File: src/rtl/uart_rx_pkg.sv
// Shared UART definitions: receiver/transmitter FSM state encoding and the
// even-parity helper used when a parity bit is on the line.
package uart_rx_pkg;

    typedef enum logic [2:0] {
        IDLE   = 3'd0,
        START  = 3'd1,
        DATA   = 3'd2,
        PARITY = 3'd3,
        STOP   = 3'd4
    } uart_state_e;

    function automatic logic even_parity(input logic [7:0] data);
        return ^data;
    endfunction

endpackage

File: src/rtl/uart_rx_sync.sv
// Two-flop synchronizer for the asynchronous serial line; resets to the idle
// (high) level so a reset never looks like a start bit.
module uart_sync (
    input  logic clk,
    input  logic rstn,
    input  logic i_async,
    output logic o_sync
);

    logic [1:0] r_sync;

    always_ff @(posedge clk or negedge rstn) begin
        if (!rstn) begin
            r_sync <= 2'b11;
        end else begin
            r_sync <= {r_sync[0], i_async};
        end
    end

    assign o_sync = r_sync[1];

endmodule

File: src/rtl/uart_rx.sv
// UART receiver: oversampled start detection, mid-bit sampling of data,
// optional even parity and stop bit, byte delivered with a one-clock valid.
module uart_rx
    import uart_rx_pkg::*;
#(
    parameter bit PARITY_EN = 1'b0,
    parameter int OS_RATE   = 16
) (
    input  logic       clk,
    input  logic       rstn,
    input  logic       os_stb,
    input  logic       rxd,
    output logic [7:0] dout,
    output logic       dout_vld,
    output logic       frame_err,
    output logic       parity_err
);

    localparam int            CW       = $clog2(OS_RATE);
    localparam logic [CW-1:0] MID_CNT  = CW'(OS_RATE / 2 - 1);
    localparam logic [CW-1:0] LAST_CNT = CW'(OS_RATE - 1);

    logic w_rxs;

    uart_state_e   r_state,   w_state_nxt;
    logic [CW-1:0] r_os_cnt,  w_os_cnt_nxt;
    logic [2:0]    r_bit_cnt, w_bit_cnt_nxt;
    logic [7:0]    r_shreg,   w_shreg_nxt;
    logic          r_par_bad, w_par_bad_nxt;
    logic          r_armed,   w_armed_nxt;
    logic          w_stop_hit;

    logic          r_stop_hit;
    logic          r_stop_bit;
    logic [7:0]    r_dout;
    logic          r_dout_vld;
    logic          r_frame_err;
    logic          r_parity_err;

    uart_sync u_sync (
        .clk     (clk),
        .rstn    (rstn),
        .i_async (rxd),
        .o_sync  (w_rxs)
    );

    always_ff @(posedge clk or negedge rstn) begin
        if (!rstn) begin
            r_state   <= IDLE;
            r_os_cnt  <= '0;
            r_bit_cnt <= '0;
            r_shreg   <= '0;
            r_par_bad <= 1'b0;
            r_armed   <= 1'b1;
        end else begin
            r_state   <= w_state_nxt;
            r_os_cnt  <= w_os_cnt_nxt;
            r_bit_cnt <= w_bit_cnt_nxt;
            r_shreg   <= w_shreg_nxt;
            r_par_bad <= w_par_bad_nxt;
            r_armed   <= w_armed_nxt;
        end
    end

    always_comb begin
        w_state_nxt   = r_state;
        w_os_cnt_nxt  = r_os_cnt;
        w_bit_cnt_nxt = r_bit_cnt;
        w_shreg_nxt   = r_shreg;
        w_par_bad_nxt = r_par_bad;
        w_armed_nxt   = r_armed;
        w_stop_hit    = 1'b0;

        if (os_stb) begin
            case (r_state)
                IDLE: begin
                    if (w_rxs) begin
                        w_armed_nxt = 1'b1;
                    end else if (r_armed) begin
                        w_state_nxt   = START;
                        w_os_cnt_nxt  = '0;
                        w_par_bad_nxt = 1'b0;
                    end
                end
                START: begin
                    // A start bit that is high again at its midpoint was a glitch
                    if (r_os_cnt == MID_CNT) begin
                        w_os_cnt_nxt = '0;
                        w_state_nxt  = w_rxs ? IDLE : DATA;
                    end else begin
                        w_os_cnt_nxt = r_os_cnt + CW'(1);
                    end
                end
                DATA: begin
                    if (r_os_cnt == LAST_CNT) begin
                        w_shreg_nxt[r_bit_cnt] = w_rxs;
                        w_os_cnt_nxt           = '0;
                        if (r_bit_cnt == 3'd7) begin
                            w_bit_cnt_nxt = '0;
                            w_state_nxt   = PARITY_EN ? PARITY : STOP;
                        end else begin
                            w_bit_cnt_nxt = r_bit_cnt + 3'd1;
                        end
                    end else begin
                        w_os_cnt_nxt = r_os_cnt + CW'(1);
                    end
                end
                PARITY: begin
                    if (r_os_cnt == LAST_CNT) begin
                        w_par_bad_nxt = w_rxs ^ even_parity(r_shreg);
                        w_os_cnt_nxt  = '0;
                        w_state_nxt   = STOP;
                    end else begin
                        w_os_cnt_nxt = r_os_cnt + CW'(1);
                    end
                end
                STOP: begin
                    // Leave mid stop bit; a low stop disarms until the line recovers
                    if (r_os_cnt == LAST_CNT) begin
                        w_stop_hit   = 1'b1;
                        w_armed_nxt  = w_rxs;
                        w_os_cnt_nxt = '0;
                        w_state_nxt  = IDLE;
                    end else begin
                        w_os_cnt_nxt = r_os_cnt + CW'(1);
                    end
                end
                default: begin
                    w_state_nxt   = IDLE;
                    w_os_cnt_nxt  = '0;
                    w_bit_cnt_nxt = '0;
                end
            endcase
        end
    end

    always_ff @(posedge clk or negedge rstn) begin
        if (!rstn) begin
            r_stop_hit   <= 1'b0;
            r_stop_bit   <= 1'b1;
            r_dout       <= '0;
            r_dout_vld   <= 1'b0;
            r_frame_err  <= 1'b0;
            r_parity_err <= 1'b0;
        end else begin
            r_stop_hit <= w_stop_hit;
            if (w_stop_hit) begin
                r_stop_bit <= w_rxs;
            end
            r_dout_vld <= r_stop_hit;
            if (r_stop_hit) begin
                r_dout       <= r_shreg;
                r_frame_err  <= ~r_stop_bit;
                r_parity_err <= PARITY_EN & r_par_bad;
            end
        end
    end

    assign dout       = r_dout;
    assign dout_vld   = r_dout_vld;
    assign frame_err  = r_frame_err;
    assign parity_err = r_parity_err;

endmodule

File: config.mk
export PLATFORM = asap7
export DESIGN_NAME = uart_rx
export DESIGN_NICKNAME = d
export VERILOG_FILES = /design/src/rtl/uart_rx_pkg.sv /design/src/rtl/uart_rx_sync.sv /design/src/rtl/uart_rx.sv
export SDC_FILE = /design/constraint.sdc
export NUM_CORES = 1
export LEC_CHECK = 0
export ABC_AREA = 1
export BUFFER_PORTS_ARGS = -buffer_cell BUFx2_ASAP7_75t_R
export CORE_MARGIN = 1.2
export CORE_UTILIZATION = 45
export CORNER = WC
export DETAILED_ROUTE_END_ITERATION = 10
export SETUP_SLACK_MARGIN = 50.0
export SLEW_MARGIN = 20
export SYNTH_ARGS = -nofsm -noshare
export SYNTH_HDL_FRONTEND = slang
export SYNTH_HIERARCHICAL = 1
export SYNTH_MINIMUM_KEEP_SIZE = 0
export SYNTH_SLANG_ARGS = --single-unit
File: constraint.sdc
# times in ps, capacitances in fF
create_clock -name clk -period 610 [get_ports clk]
set_input_delay 122 -clock clk [delete_from_list [all_inputs] [get_ports clk]]
set_output_delay 122 -clock clk [all_outputs]
set_load 1 [all_outputs]
==> results.md, run 1 <==
STA:
- The count of final max-slew check failures came to 0.
- At the pin with the least slew margin, the transition time is 226 ps.
- The share of the clock period used by the worst path after layout is 70.6%.
- Setup repair after global routing left no endpoint under its margin.
- The worst path in the final design needs a cycle of 431 ps, including I/O delays and setup.
- The worst pin sits at a relative slew slack of 29.2%.
- Based on the critical path, the design can be clocked at up to 2320 MHz.
- Across the routed clock network, the largest skew measured is 8.80 ps.
- Across all hold checks on the routed design, the worst slack comes to 36.8 ps.
- The count of final hold-check violations is 0.
- The final total negative setup slack is 0 ps.
- Setup violations remaining at the end of the flow were counted as 0.

Pwr:
- The internal power summed over all cells is 74.1 µW.
- The total power divided by cell area is 4250 nW/µm².
- The completed layout was analyzed and its total power is 139 µW.
- For this design the total switching power over the nets is 64.9 µW.
- In this run the static leakage power is 0.288 µW.
- Net switching is 46.6% of the power.
- Per report_power, the clock group accounts for 21.0% of the total.
- Across the VDD grid, the largest voltage drop is 0.000991 V.
- Sequential cells account for 35.0% of the total power.
- The part of the total power dissipated in combinational logic is 44.0%.

Global route:
- Global routing used 4.96% of the available tracks.
- The first global-routing pass estimated 705 µm of wire.
- Entering global routing, the biggest net connects 34 pins.
- Global routing finished with a remaining overflow of 0.
- The number of global-route vias before repair is 1585.

Critical path:
- In this run the critical register-to-register path is launched from r_state[1].
- The launch point of the worst path is r_state[1].
- For the worst setup path, the data arrival time is 477 ps.
- The number of cells traversed by the worst register-to-register path is 6.
- The critical path capture point type is a flip-flop.
- The critical path ends at r_os_cnt[0].
- In this run the worst path has a maximum fanout of 6.
- The element type at the critical path start is a flip-flop.
- The endpoint identified for the worst register-to-register timing path is r_os_cnt[0].
- The critical path class is flip-flop to flip-flop.
- The worst setup slack for register-to-register paths is 179 ps.
- The required time of the critical path is 657 ps.

Synth:
- After synthesis, the cell types taking the most area are DFFASRHQNx1 43%, OAI21x1 8.1%, NAND2x1 7.3%.
- INVx1 is the most common cell in the netlist.
- The Yosys step of the flow raised 33 warnings.
- The instance count of the mapped netlist is 207.
- Of all cell types, the one taking the most synthesized area is DFFASRHQNx1.
- After synthesis, the netlist uses 26 different library cells.
- Ranked by instance count, the synthesized netlist is headed by 35 x INVx1, 33 x DFFASRHQNx1, 24 x NAND2x1.
- The post-synth design cell area is 28.8 µm².
- The share of Yosys cell area claimed by the top area cell type is 43.4%.
- In the synthesized netlist the dominant register cell turns out to be DFFASRHQNx1.
- Of all flip-flops after synthesis, the portion carrying an async set or reset was 100%.
- The total of flip-flops plus latches after synthesis is 33.
- A synthesized cell averages 0.139 µm².
- Sequential elements use 43.4% of the synthesized area.

Layout:
- The growth of design area from synthesis to finish is 13.7%.
- Cells with a size suffix above 1 make up 15.5% of the layout.
- The sequential cells in the finished layout cover a total of 12.5 µm².
- The fill cell total of the finished layout is 363.
- The count of nets after finishing is 255.
- In the final layout, the multi-input gates occupy 13.3 µm².
- The total inserted antenna cells is 0.

Clock network:
- The number of buffers inserted during clock tree synthesis is 5.
- Once the clock tree was built, the resizer swapped 0 gates to a different size.
- The maximum level of the CTS H-tree is 2.
- The number of setup buffers added after CTS is 0.
- The clock insertion delay at the later pin of the skew report is 77 ps.
- The maximum root-to-sink buffer count is 2.
- The clock sink count is 33.
- The tree is rooted in a BUFx2.
- TritonCTS built the clock tree.
- After clock tree synthesis, the flow added hold-fix buffers numbering 0.
- Clock-pin slew was measured on the worst setup and hold paths at 51 ps.

Detailed routing:
- The via count is 1662.
- The final routed wirelength across all metal layers is 401 µm.
- In the routed layout, each cell is associated on average with a via count of 5.36.
- The residual DRC count is 0.
- The number of iterations in the first detailed-routing pass is 2.
- Once detail routing completed, the nets flagged for antenna violations numbered 0.
- Dividing the detail-routed wire length by the instance count gives 1.29 µm.
- The number of design-rule violations left by the first detailed-router iteration is 4.

Hold path:
- The min-delay analysis places its worst path in the category input pin to flip-flop.

Floorplan:
- Measured along the y axis, the die boundary spans 10.4 µm.
- The initialized floorplan defines 29 standard-cell rows.
- The initial utilization of the core area, before any placement, comes to 46.4%.
- The total I/O pin count is 15.
- The die is 10.4 µm wide.
- In this run the standard cell core region covers 62.2 µm².
- The die covers 108 µm².

Placed design:
- At the end of routability-driven placement, the weighted congestion stood at 0.504.
- The count of buffers added on input and output ports is 13.
- After legalization and detailed placement, the total HPWL measured 309 µm.

Flow run:
- Max-cap violations in this run came to 0.

Run status:
- The flow ran to the end, and the final reports show no timing, DRC or antenna violations.
==> how the worst min path moves through the flow <==
stage / slack (ps) / from / end / cells past startpoint
floorplan: 74 / u_sync/r_sync[0] / u_sync/r_sync[1] / 1
global placement: 77 / u_sync/r_sync[0] / u_sync/r_sync[1] / 1
detailed placement: 78 / u_sync/r_sync[0] / u_sync/r_sync[1] / 1
CTS: 34 / rxd / u_sync/r_sync[0] / 1
global route: 30 / rxd / u_sync/r_sync[0] / 1
finish: 37 / rxd / u_sync/r_sync[0] / 1
==> layout by cell type (no fill, tap or decap), types with 2 or more instances in the layout <==
cell,n
INVx1,35
DFFASRHQNx1,33
TIEHIx1,33
NAND2x1,24
NOR2x1,23
OAI21x1,20
BUFx2,19
AO21x1,16
NAND3x1,11
NOR3x1,6
AOI21x1,6
AND2x2,5
NAND2x2,4
INVx3,3
AND3x1,2
NOR2x2,2
==> per-stage QoR <==
stage                     util [%]  setup WS (ps)  std cells  area (µm²)
final                         52.7            179        310        32.8
after global routing          52.7            165        310        32.8
after CTS                     52.1            180        308        32.4
after detailed placement      51.0            180        300        31.7
after global placement        51.0            188        300        31.7
after floorplan                  -            238        238        30.2
==> cell type report <==
cell class                      instances  share of cell area [%]
Inverter                               39                    5.61
Sequential cell                        33                    38.2
Tap cell                               58                    5.16
Clock buffer                            7                    1.87
Multi-Input combinational cell        123                    40.5
Clock inverter                          1                   0.223
Tie cell                               34                    4.54
Timing Repair Buffer                   15                    3.96
==> logic make-up after synthesis <==
kind of cell,after synthesis,synth area share [%]
and+or+nand+nor,79,29.5
buffers and inverters,48,10.1
other,3,0.455
AOI/OAI and AO/OA,44,16.5
DFF,33,43.4
==> sequential cells by signal, indices dropped and copies added (netlist names) <==
name,count
r_bit_cnt,3
u_sync/r_sync,2
frame_err,1
dout,8
dout_vld,1
r_os_cnt,4
r_stop_hit,1
r_armed,1
r_shreg,8
r_state,3
r_stop_bit,1
==> critical path, cell delays in order, from the launching register on <==
cell,delay [ps]
DFFASRHQNx1,158
NAND2x2,45
NOR2x1,54
NOR2x1,49
NAND2x1,34
AO21x1,32
AND2x2,29
==> power groups by stage <==
stage               Sequential [µW]  Clock (µW)  Combinational (µW)
finish                         48.8        29.2                61.2
global route                   49.3        31.5                65.0
CTS                            48.8        30.0                61.1
detailed placement             49.8           0                61.1
global placement               49.9           0                60.8
floorplan                      46.1           0                62.9
==> per-layer routing <==
layer | vias to the layer above | routed length, µm | share of wire (%) | GRT usage, %
M1 | 689 | - | - | -
M2 | 910 | 183 | 46 | 12.0
M3 | 54 | 188 | 47 | 9.18
M4 | 9 | 20 | 5.0 | 1.58
M5 | 0 | 9 | 2.2 | 1.53
M6 | 0 | 0 | 0 | 0
M7 | - | 0 | 0 | 0
No activity file was read; power rests on OpenSTA's default activity.
==> run 2: changes to the inputs <==
Clock period 610 ps to 400 ps, I/O delays scaled along.
==> results.md, run 2 (synthesis results as in run 1) <==
Run status:
- Outcome: complete, no violations (unchanged).

Pwr:
- The clock group share of total power is 20.5% (was 21.0%).
- The total design power is 266 µW (was 139 µW).
- The register share of total power is 26.1% (was 35.0%).
- The internal power summed over all cells was 149 µW (was 74.1 µW).
- The maximum ir drop on the vdd rail is 0.00219 V (was 0.000991 V).
- The part of the total power dissipated in combinational logic came to 53.4% (was 44.0%).
- The power dissipated by switching net loads is 117 µW (was 64.9 µW).
- The leakage power is 0.360 µW (was 0.288 µW).
- The net switching share of the total power is 43.9% (was 46.6%).
- The total power divided by cell area is 7290 nW/µm² (was 4250 nW/µm²).

Clock network:
- The clock insertion delay at the later pin of the skew report is 77 ps (about the same).
- The maximum root-to-sink buffer count is 2 (unchanged).
- The clock sink count came to 33 (unchanged).
- The clock transition at the register clock pins on the worst setup and hold paths after CTS came to 53 ps (was 51 ps).
- The maximum level of the CTS H-tree is 2 (unchanged).
- The number of buffers inserted during clock tree synthesis is 5 (unchanged).
- The buffer cell driving the clock tree root is BUFx2 (unchanged).
- The TritonCTS clock tree is built (unchanged).

STA:
- The worst-margin pin slew is 136 ps (was 226 ps).
- The count of final hold-check violations is 0 (unchanged).
- The share of the clock period used by the worst path after layout came to 90.1% (was 70.6%).
- The relative max-transition margin was 57.6% (was 29.2%).
- The final total negative setup slack came to 0 ps (unchanged).
- The count of final max-slew check failures was 0 (unchanged).
- Unrepaired setup endpoints after global routing: yes (was no).
- The maximum achievable frequency is 2770 MHz (was 2320 MHz).
- The worst clock skew is 8.13 ps (was 8.80 ps).
- The shortest period the worst path allows is 361 ps (was 431 ps).
- The final setup violation count is 0 (unchanged).

Detailed routing:
- The residual DRC count is 0 (unchanged).
- The via count is 1833 (was 1662).
- The post-detailed-route count of antenna-violating nets was 0 (unchanged).
- The mean routed wirelength per cell was 1.33 µm (was 1.29 µm).
- The number of design-rule violations left by the first detailed-router iteration is 28 (was 4).
- The M2 wire length is 203 µm (was 183 µm).
- The length of routed M4 wiring came to 17 µm (was 20 µm).
- The detail-routed via count per cell is 5.34 (was 5.36).
- The number of iterations in the first detailed-routing pass is 2 (unchanged).
- The sum of M3 wire segment lengths after detailed routing is 224 µm (was 188 µm).
- The final routed wirelength across all metal layers came to 456 µm (was 401 µm).
- The highest metal layer with signal wires was M5 (unchanged).

Global route:
- The aggregate global routing overflow was 0 (unchanged).
- The pin count of the biggest net entering global routing was 19 (was 34).
- The number of global-route vias before repair is 1669 (was 1585).
- The global-route wire length before repair is 752 µm (was 705 µm).
- The total track usage is 5.39% (was 4.96%).

Layout:
- Most used cells in the layout excluding fill and tap cells: 41 x BUFx2, 34 x INVx1, 33 x DFFASRHQNx1, 33 x TIEHIx1, 21 x NOR2x1 (was 35 x INVx1, 33 x DFFASRHQNx1, 33 x TIEHIx1).
- The most common cell after layout, fill and taps aside is BUFx2 (was INVx1).
- The end-of-flow core utilization is 58.7% (was 52.7%).
- The growth of design area from synthesis to finish is 26.6% (was 13.7%).
- The fill cell total of the finished layout is 340 (was 363).
- The total inserted antenna cells is 0 (unchanged).
- The fraction of final layout cells sized beyond drive strength 1 came to 29.1% (was 15.5%).
- The count of nets after finishing is 288 (was 255).
- The final standard cell area without fillers is 36.5 µm² (was 32.8 µm²).

Critical path:
- The required time of the critical path was 449 ps (was 657 ps).
- The critical path capture point type is a flip-flop (unchanged).
- The top fanout value on the critical path is 4 (was 6).
- The arrival time at the worst endpoint came to 409 ps (was 477 ps).
- The element type at the critical path start is a flip-flop (unchanged).
- The critical path class is flip-flop to flip-flop (unchanged).

Floorplan:
- The core region area is 62.2 µm² (unchanged).
- The total I/O pin count was 15 (unchanged).
- The die extent in x is 10.4 µm (unchanged).
- The die boundary height is 10.4 µm (unchanged).
- The effective utilization at floorplan is 46.4% (unchanged).
- The area of the die is 108 µm² (unchanged).
- The count of standard-cell rows is 29 (unchanged).

Placed design:
- The global placer's final weighted congestion is 0.513 (was 0.504).
- The number of buffer cells added on primary ports is 13 (unchanged).
- The instance area at placement is 32.5 µm² (was 31.7 µm²).
- The HPWL after detailed placement is 336 µm (was 309 µm).

Flow run:
- The number of violations of the max-capacitance limit is 0 (unchanged).

Hold path:
- The classification of the worst-slack hold path is input pin to asynchronous set/reset pin (was input pin to flip-flop).
run 2: metal layers:
| layer | vias to the layer above | GRT usage, % |
|---|---|---|
| M7 | - | 0 |
| M6 | 0 | 0 |
| M5 | 0 | 1.60 |
| M4 | 10 | 1.58 |
| M3 | 50 | 10.7 |
| M2 | 1020 | 12.4 |
| M1 | 753 | - |
run 2: layout make-up:
type / count / area [µm²] / share of cell area [%]
multi-input combinational: 123 / 14.0 / 38.4
timing repair buffer: 48 / 4.02 / 11.0
tie: 34 / 1.49 / 4.08
sequential: 33 / 12.5 / 34.3
tap: 58 / 1.69 / 4.64
clock inverter: 1 / 0.0875 / 0.240
clock buffer: 7 / 0.773 / 2.12
inverter: 39 / 1.88 / 5.16
run 2: worst max-delay path, stage by stage (launching register included):
cell and delay, ps:
DFFASRHQNx1 127, NAND2x2 52, NOR2x2 26, AOI21x1 35, BUFx6f 37, AO21x1 26
AND2x2 28
run 2: timing repair:
item | CTS | global route
hold buffers | 1 | 0
pin swaps | 6 | 26
hold endpoints to repair | 1 | 0
gates resized for setup | 10 | 7
setup buffers | 17 | 6
endpoints found under the setup margin | 19 | 19
run 2: path summary, 6_finish.rpt:
path / start / to / slack [ps] / cells after the start
hold reg to reg: u_sync/r_sync[0] / u_sync/r_sync[1] / 74 / 1
setup / recovery: r_state[1] / r_os_cnt[0] / 39 / 6
setup reg to reg: r_state[1] / r_os_cnt[0] / 39 / 6
hold / removal: rstn / r_os_cnt[2] / 9 / 1
max in group asynchronous: rstn / r_shreg[7] / 266 / 2
min in group clk: rxd / u_sync/r_sync[0] / 21 / 2
run 2: metrics by stage:
step / setup WS, ps / hold WS (ps) / std cells
floorplan: 30.3 / 37.2 / 238
global placement: 18.2 / 74.8 / 311
detailed placement: 15.8 / 75.2 / 311
CTS: 47.3 / 9.47 / 337
global route: 25.6 / 8.34 / 343
finish: 39.5 / 8.70 / 343
run 2: power by group through the flow:
stage | Sequential, µW | Clock, µW | Combinational [µW]
floorplan | 70.6 | 0 | 95.9
global placement | 73.4 | 0 | 100
detailed placement | 73.3 | 0 | 100
CTS | 69.2 | 55.4 | 129
global route | 70.2 | 57.5 | 149
finish | 69.4 | 54.4 | 142
==> run 3: changes to the inputs <==
Settings changed: BUFFER_PORTS_ARGS -buffer_cell BUFx2_ASAP7_75t_R to unset, CELL_PAD_IN_SITES_DETAIL_PLACEMENT set to 1, CELL_PAD_IN_SITES_GLOBAL_PLACEMENT set to 1, DONT_BUFFER_PORTS set to 1, PLACE_DENSITY_LB_ADDON set to 0.1.
==> results.md, run 3 (synthesis results as in run 1) <==
Run status:
- Outcome: complete, no violations (unchanged).

Placed design:
- The number of instances in the placed design is 295 (was 311).
- The instance area at placement is 31.4 µm² (was 32.5 µm²).
- The global placer's final weighted congestion is 0.523 (was 0.513).
- The worst-case setup slack after placement is 0.784 ps (was 15.8 ps).
- The HPWL after detailed placement came to 364 µm (was 336 µm).
- The number of buffer cells added on primary ports is 0 (was 13).

Global route:
- The aggregate global routing overflow came to 0 (unchanged).
- The total track usage is 6.16% (was 5.39%).
- The pin count of the biggest net entering global routing was 34 (was 19).
- The number of global-route vias before repair is 1833 (was 1669).
- The layer carrying the most global-route usage is M2 (unchanged).
- The M2 usage in global routing was 13.6% (was 12.4%).
- The M3 demand-to-capacity share in global routing is 12.8% (was 10.7%).
- The M4 usage in global routing is 1.95% (was 1.58%).
- The global-route wire length before repair is 866 µm (was 752 µm).

Critical path:
- The critical path capture point type is a flip-flop (unchanged).
- The worst setup slack for register-to-register paths is 25 ps (was 39 ps).
- The element type at the critical path start is a flip-flop (unchanged).
- The critical path class is flip-flop to flip-flop (unchanged).
- The required time of the critical path is 449 ps (about the same).
- The startpoint of the lowest-slack register-to-register path is r_state[0] (was r_state[1]).
- The arrival time at the worst endpoint is 424 ps (was 409 ps).
- The number of cells traversed by the worst register-to-register path is 6 (unchanged).
- The end of the worst register-to-register path is r_os_cnt[0] (unchanged).
- The top fanout value on the critical path came to 5 (was 4).

Layout:
- The fill cell total of the finished layout is 443 (was 340).
- The growth of design area from synthesis to finish came to 24.3% (was 26.6%).
- The total inserted antenna cells is 0 (unchanged).
- The count of nets after finishing is 275 (was 288).
- The end-of-flow core utilization came to 57.6% (was 58.7%).
- The fraction of final layout cells sized beyond drive strength 1 came to 26.8% (was 29.1%).
- The final standard cell area without fillers is 35.8 µm² (was 36.5 µm²).
- The most common cell after layout, fill and taps aside is INVx1 (was BUFx2).
- Most used cells in the layout excluding fill and tap cells: 34 x INVx1, 33 x DFFASRHQNx1, 33 x TIEHIx1 (was 41 x BUFx2, 34 x INVx1, 33 x DFFASRHQNx1, 33 x TIEHIx1, 21 x NOR2x1).
- The number of standard cells in the final layout excluding fillers is 330 (was 343).

Hold path:
- The startpoint identified for the worst hold timing path is os_stb.
- The classification of the worst-slack hold path is input pin to flip-flop (was input pin to asynchronous set/reset pin).
- The hold path endpoint is r_stop_hit.
- Along the worst hold path, the cell count comes to 1.

STA:
- The count of final hold-check violations is 0 (unchanged).
- The share of the clock period used by the worst path after layout was 93.7% (was 90.1%).
- The final total negative setup slack is 0 ps (unchanged).
- The count of final max-slew check failures is 0 (unchanged).
- The relative max-transition margin is 66.7% (was 57.6%).
- The worst-margin pin slew came to 107 ps (was 136 ps).
- The final worst-path setup slack is 25.0 ps (was 39.5 ps).
- The final setup violation count is 0 (unchanged).
- The worst clock skew is 9.79 ps (was 8.13 ps).
- The shortest period the worst path allows is 375 ps (was 361 ps).
- The maximum achievable frequency came to 2670 MHz (was 2770 MHz).
- Unrepaired setup endpoints after global routing: yes (unchanged).

Detailed routing:
- The number of design-rule violations left by the first detailed-router iteration is 39 (was 28).
- The post-detailed-route count of antenna-violating nets was 0 (unchanged).
- The number of iterations in the first detailed-routing pass is 3 (was 2).
- The residual DRC count is 0 (unchanged).
- The final routed wirelength across all metal layers was 531 µm (was 456 µm).
- The detail-routed via count per cell is 5.40 (was 5.34).
- The mean routed wirelength per cell is 1.61 µm (was 1.33 µm).
- The via count is 1783 (was 1833).

Clock network:
- The maximum level of the CTS H-tree is 2 (unchanged).
- The clock insertion delay at the later pin of the skew report is 79 ps (was 77 ps).
- The clock transition at the register clock pins on the worst setup and hold paths after CTS came to 55 ps (was 53 ps).
- The number of buffers inserted during clock tree synthesis is 5 (unchanged).
- The TritonCTS clock tree was built (unchanged).
- The clock sink count is 33 (unchanged).
- The maximum root-to-sink buffer count is 2 (unchanged).
- The buffer cell driving the clock tree root was BUFx2 (unchanged).

Floorplan:
- The core region area is 62.2 µm² (unchanged).
- The count of standard-cell rows was 29 (unchanged).
- The die boundary height is 10.4 µm (unchanged).
- The effective utilization at floorplan is 46.4% (unchanged).
- The area of the die is 108 µm² (unchanged).
- The total I/O pin count is 15 (unchanged).
- The die extent in x is 10.4 µm (unchanged).

Pwr:
- The leakage power was 0.337 µW (was 0.360 µW).
- The maximum ir drop on the vdd rail is 0.00157 V (was 0.00219 V).
- The total power divided by cell area is 7570 nW/µm² (was 7290 nW/µm²).

Flow run:
- The number of violations of the max-capacitance limit came to 0 (unchanged).
## run 3: cell count changes in the layout (fill, tap and decap cells not counted), sizes merged
cell	previous run	this run
BUF	55	42
## run 3: what timing repair did
item | in CTS | in global routing
setup buffers | 15 | 6
hold buffers | 3 | 1
pin swaps | 5 | 23
gates resized for setup | 9 | 10
endpoints found under the setup margin | 19 | 20
hold endpoints to repair | 35 | 11
## run 3: worst max-delay path by stage
stage	startpoint	endpoint	cells after the start
floorplan	r_state[0]	r_state[1]	6
global placement	r_state[1]	r_os_cnt[0]	6
detailed placement	r_state[1]	r_os_cnt[0]	6
CTS	r_state[0]	r_os_cnt[0]	6
global route	r_state[0]	r_os_cnt[0]	6
finish	r_state[0]	r_os_cnt[0]	6
## run 3: layer usage
layer | up-vias | share of wire [%] | routed length [µm]
M1 | 727 | - | -
M2 | 994 | 39 | 205
M3 | 51 | 54 | 287
M4 | 11 | 5.5 | 29
M5 | 0 | 1.7 | 9
M6 | 0 | 0 | 0
M7 | - | 0 | 0
## run 3: area by class of cell
| cell class | instances | area, µm² | share of cell area, % |
|---|---|---|---|
| repair buffers | 35 | 3.19 | 8.92 |
| tie cells | 34 | 1.49 | 4.15 |
| well taps | 58 | 1.69 | 4.72 |
| flip-flops and latches | 33 | 12.5 | 34.9 |
| clock buffers | 7 | 0.773 | 2.16 |
| clock inverters | 1 | 0.0875 | 0.244 |
| multi-input cells | 123 | 14.2 | 39.7 |
| inverters | 39 | 1.87 | 5.21 |
## run 3: through the flow
stage	total power [µW]	hold slack, ps
3_3_place_gp	170	42.5
4_1_cts	253	-2.39
5_1_grt	282	-6.22
6_report	271	0.0309
2_1_floorplan	166	37.2
3_5_place_dp	173	40.5
## run 3: power breakdown
group	switching (µW)	internal [µW]	total, µW	leakage (µW)
combinational	84.8	61.0	146	0.258
clock	27.2	27.4	54.7	0.0146
sequential	8.47	61.7	70.2	0.0649
## run 3: worst max-delay path, stage by stage (launching register included)
cell         delay [ps]
DFFASRHQNx1         133
NAND2x2              51
NOR2x2               27
AOI21x1              28
BUFx3                41
AO21x1               31
AND2x2               31
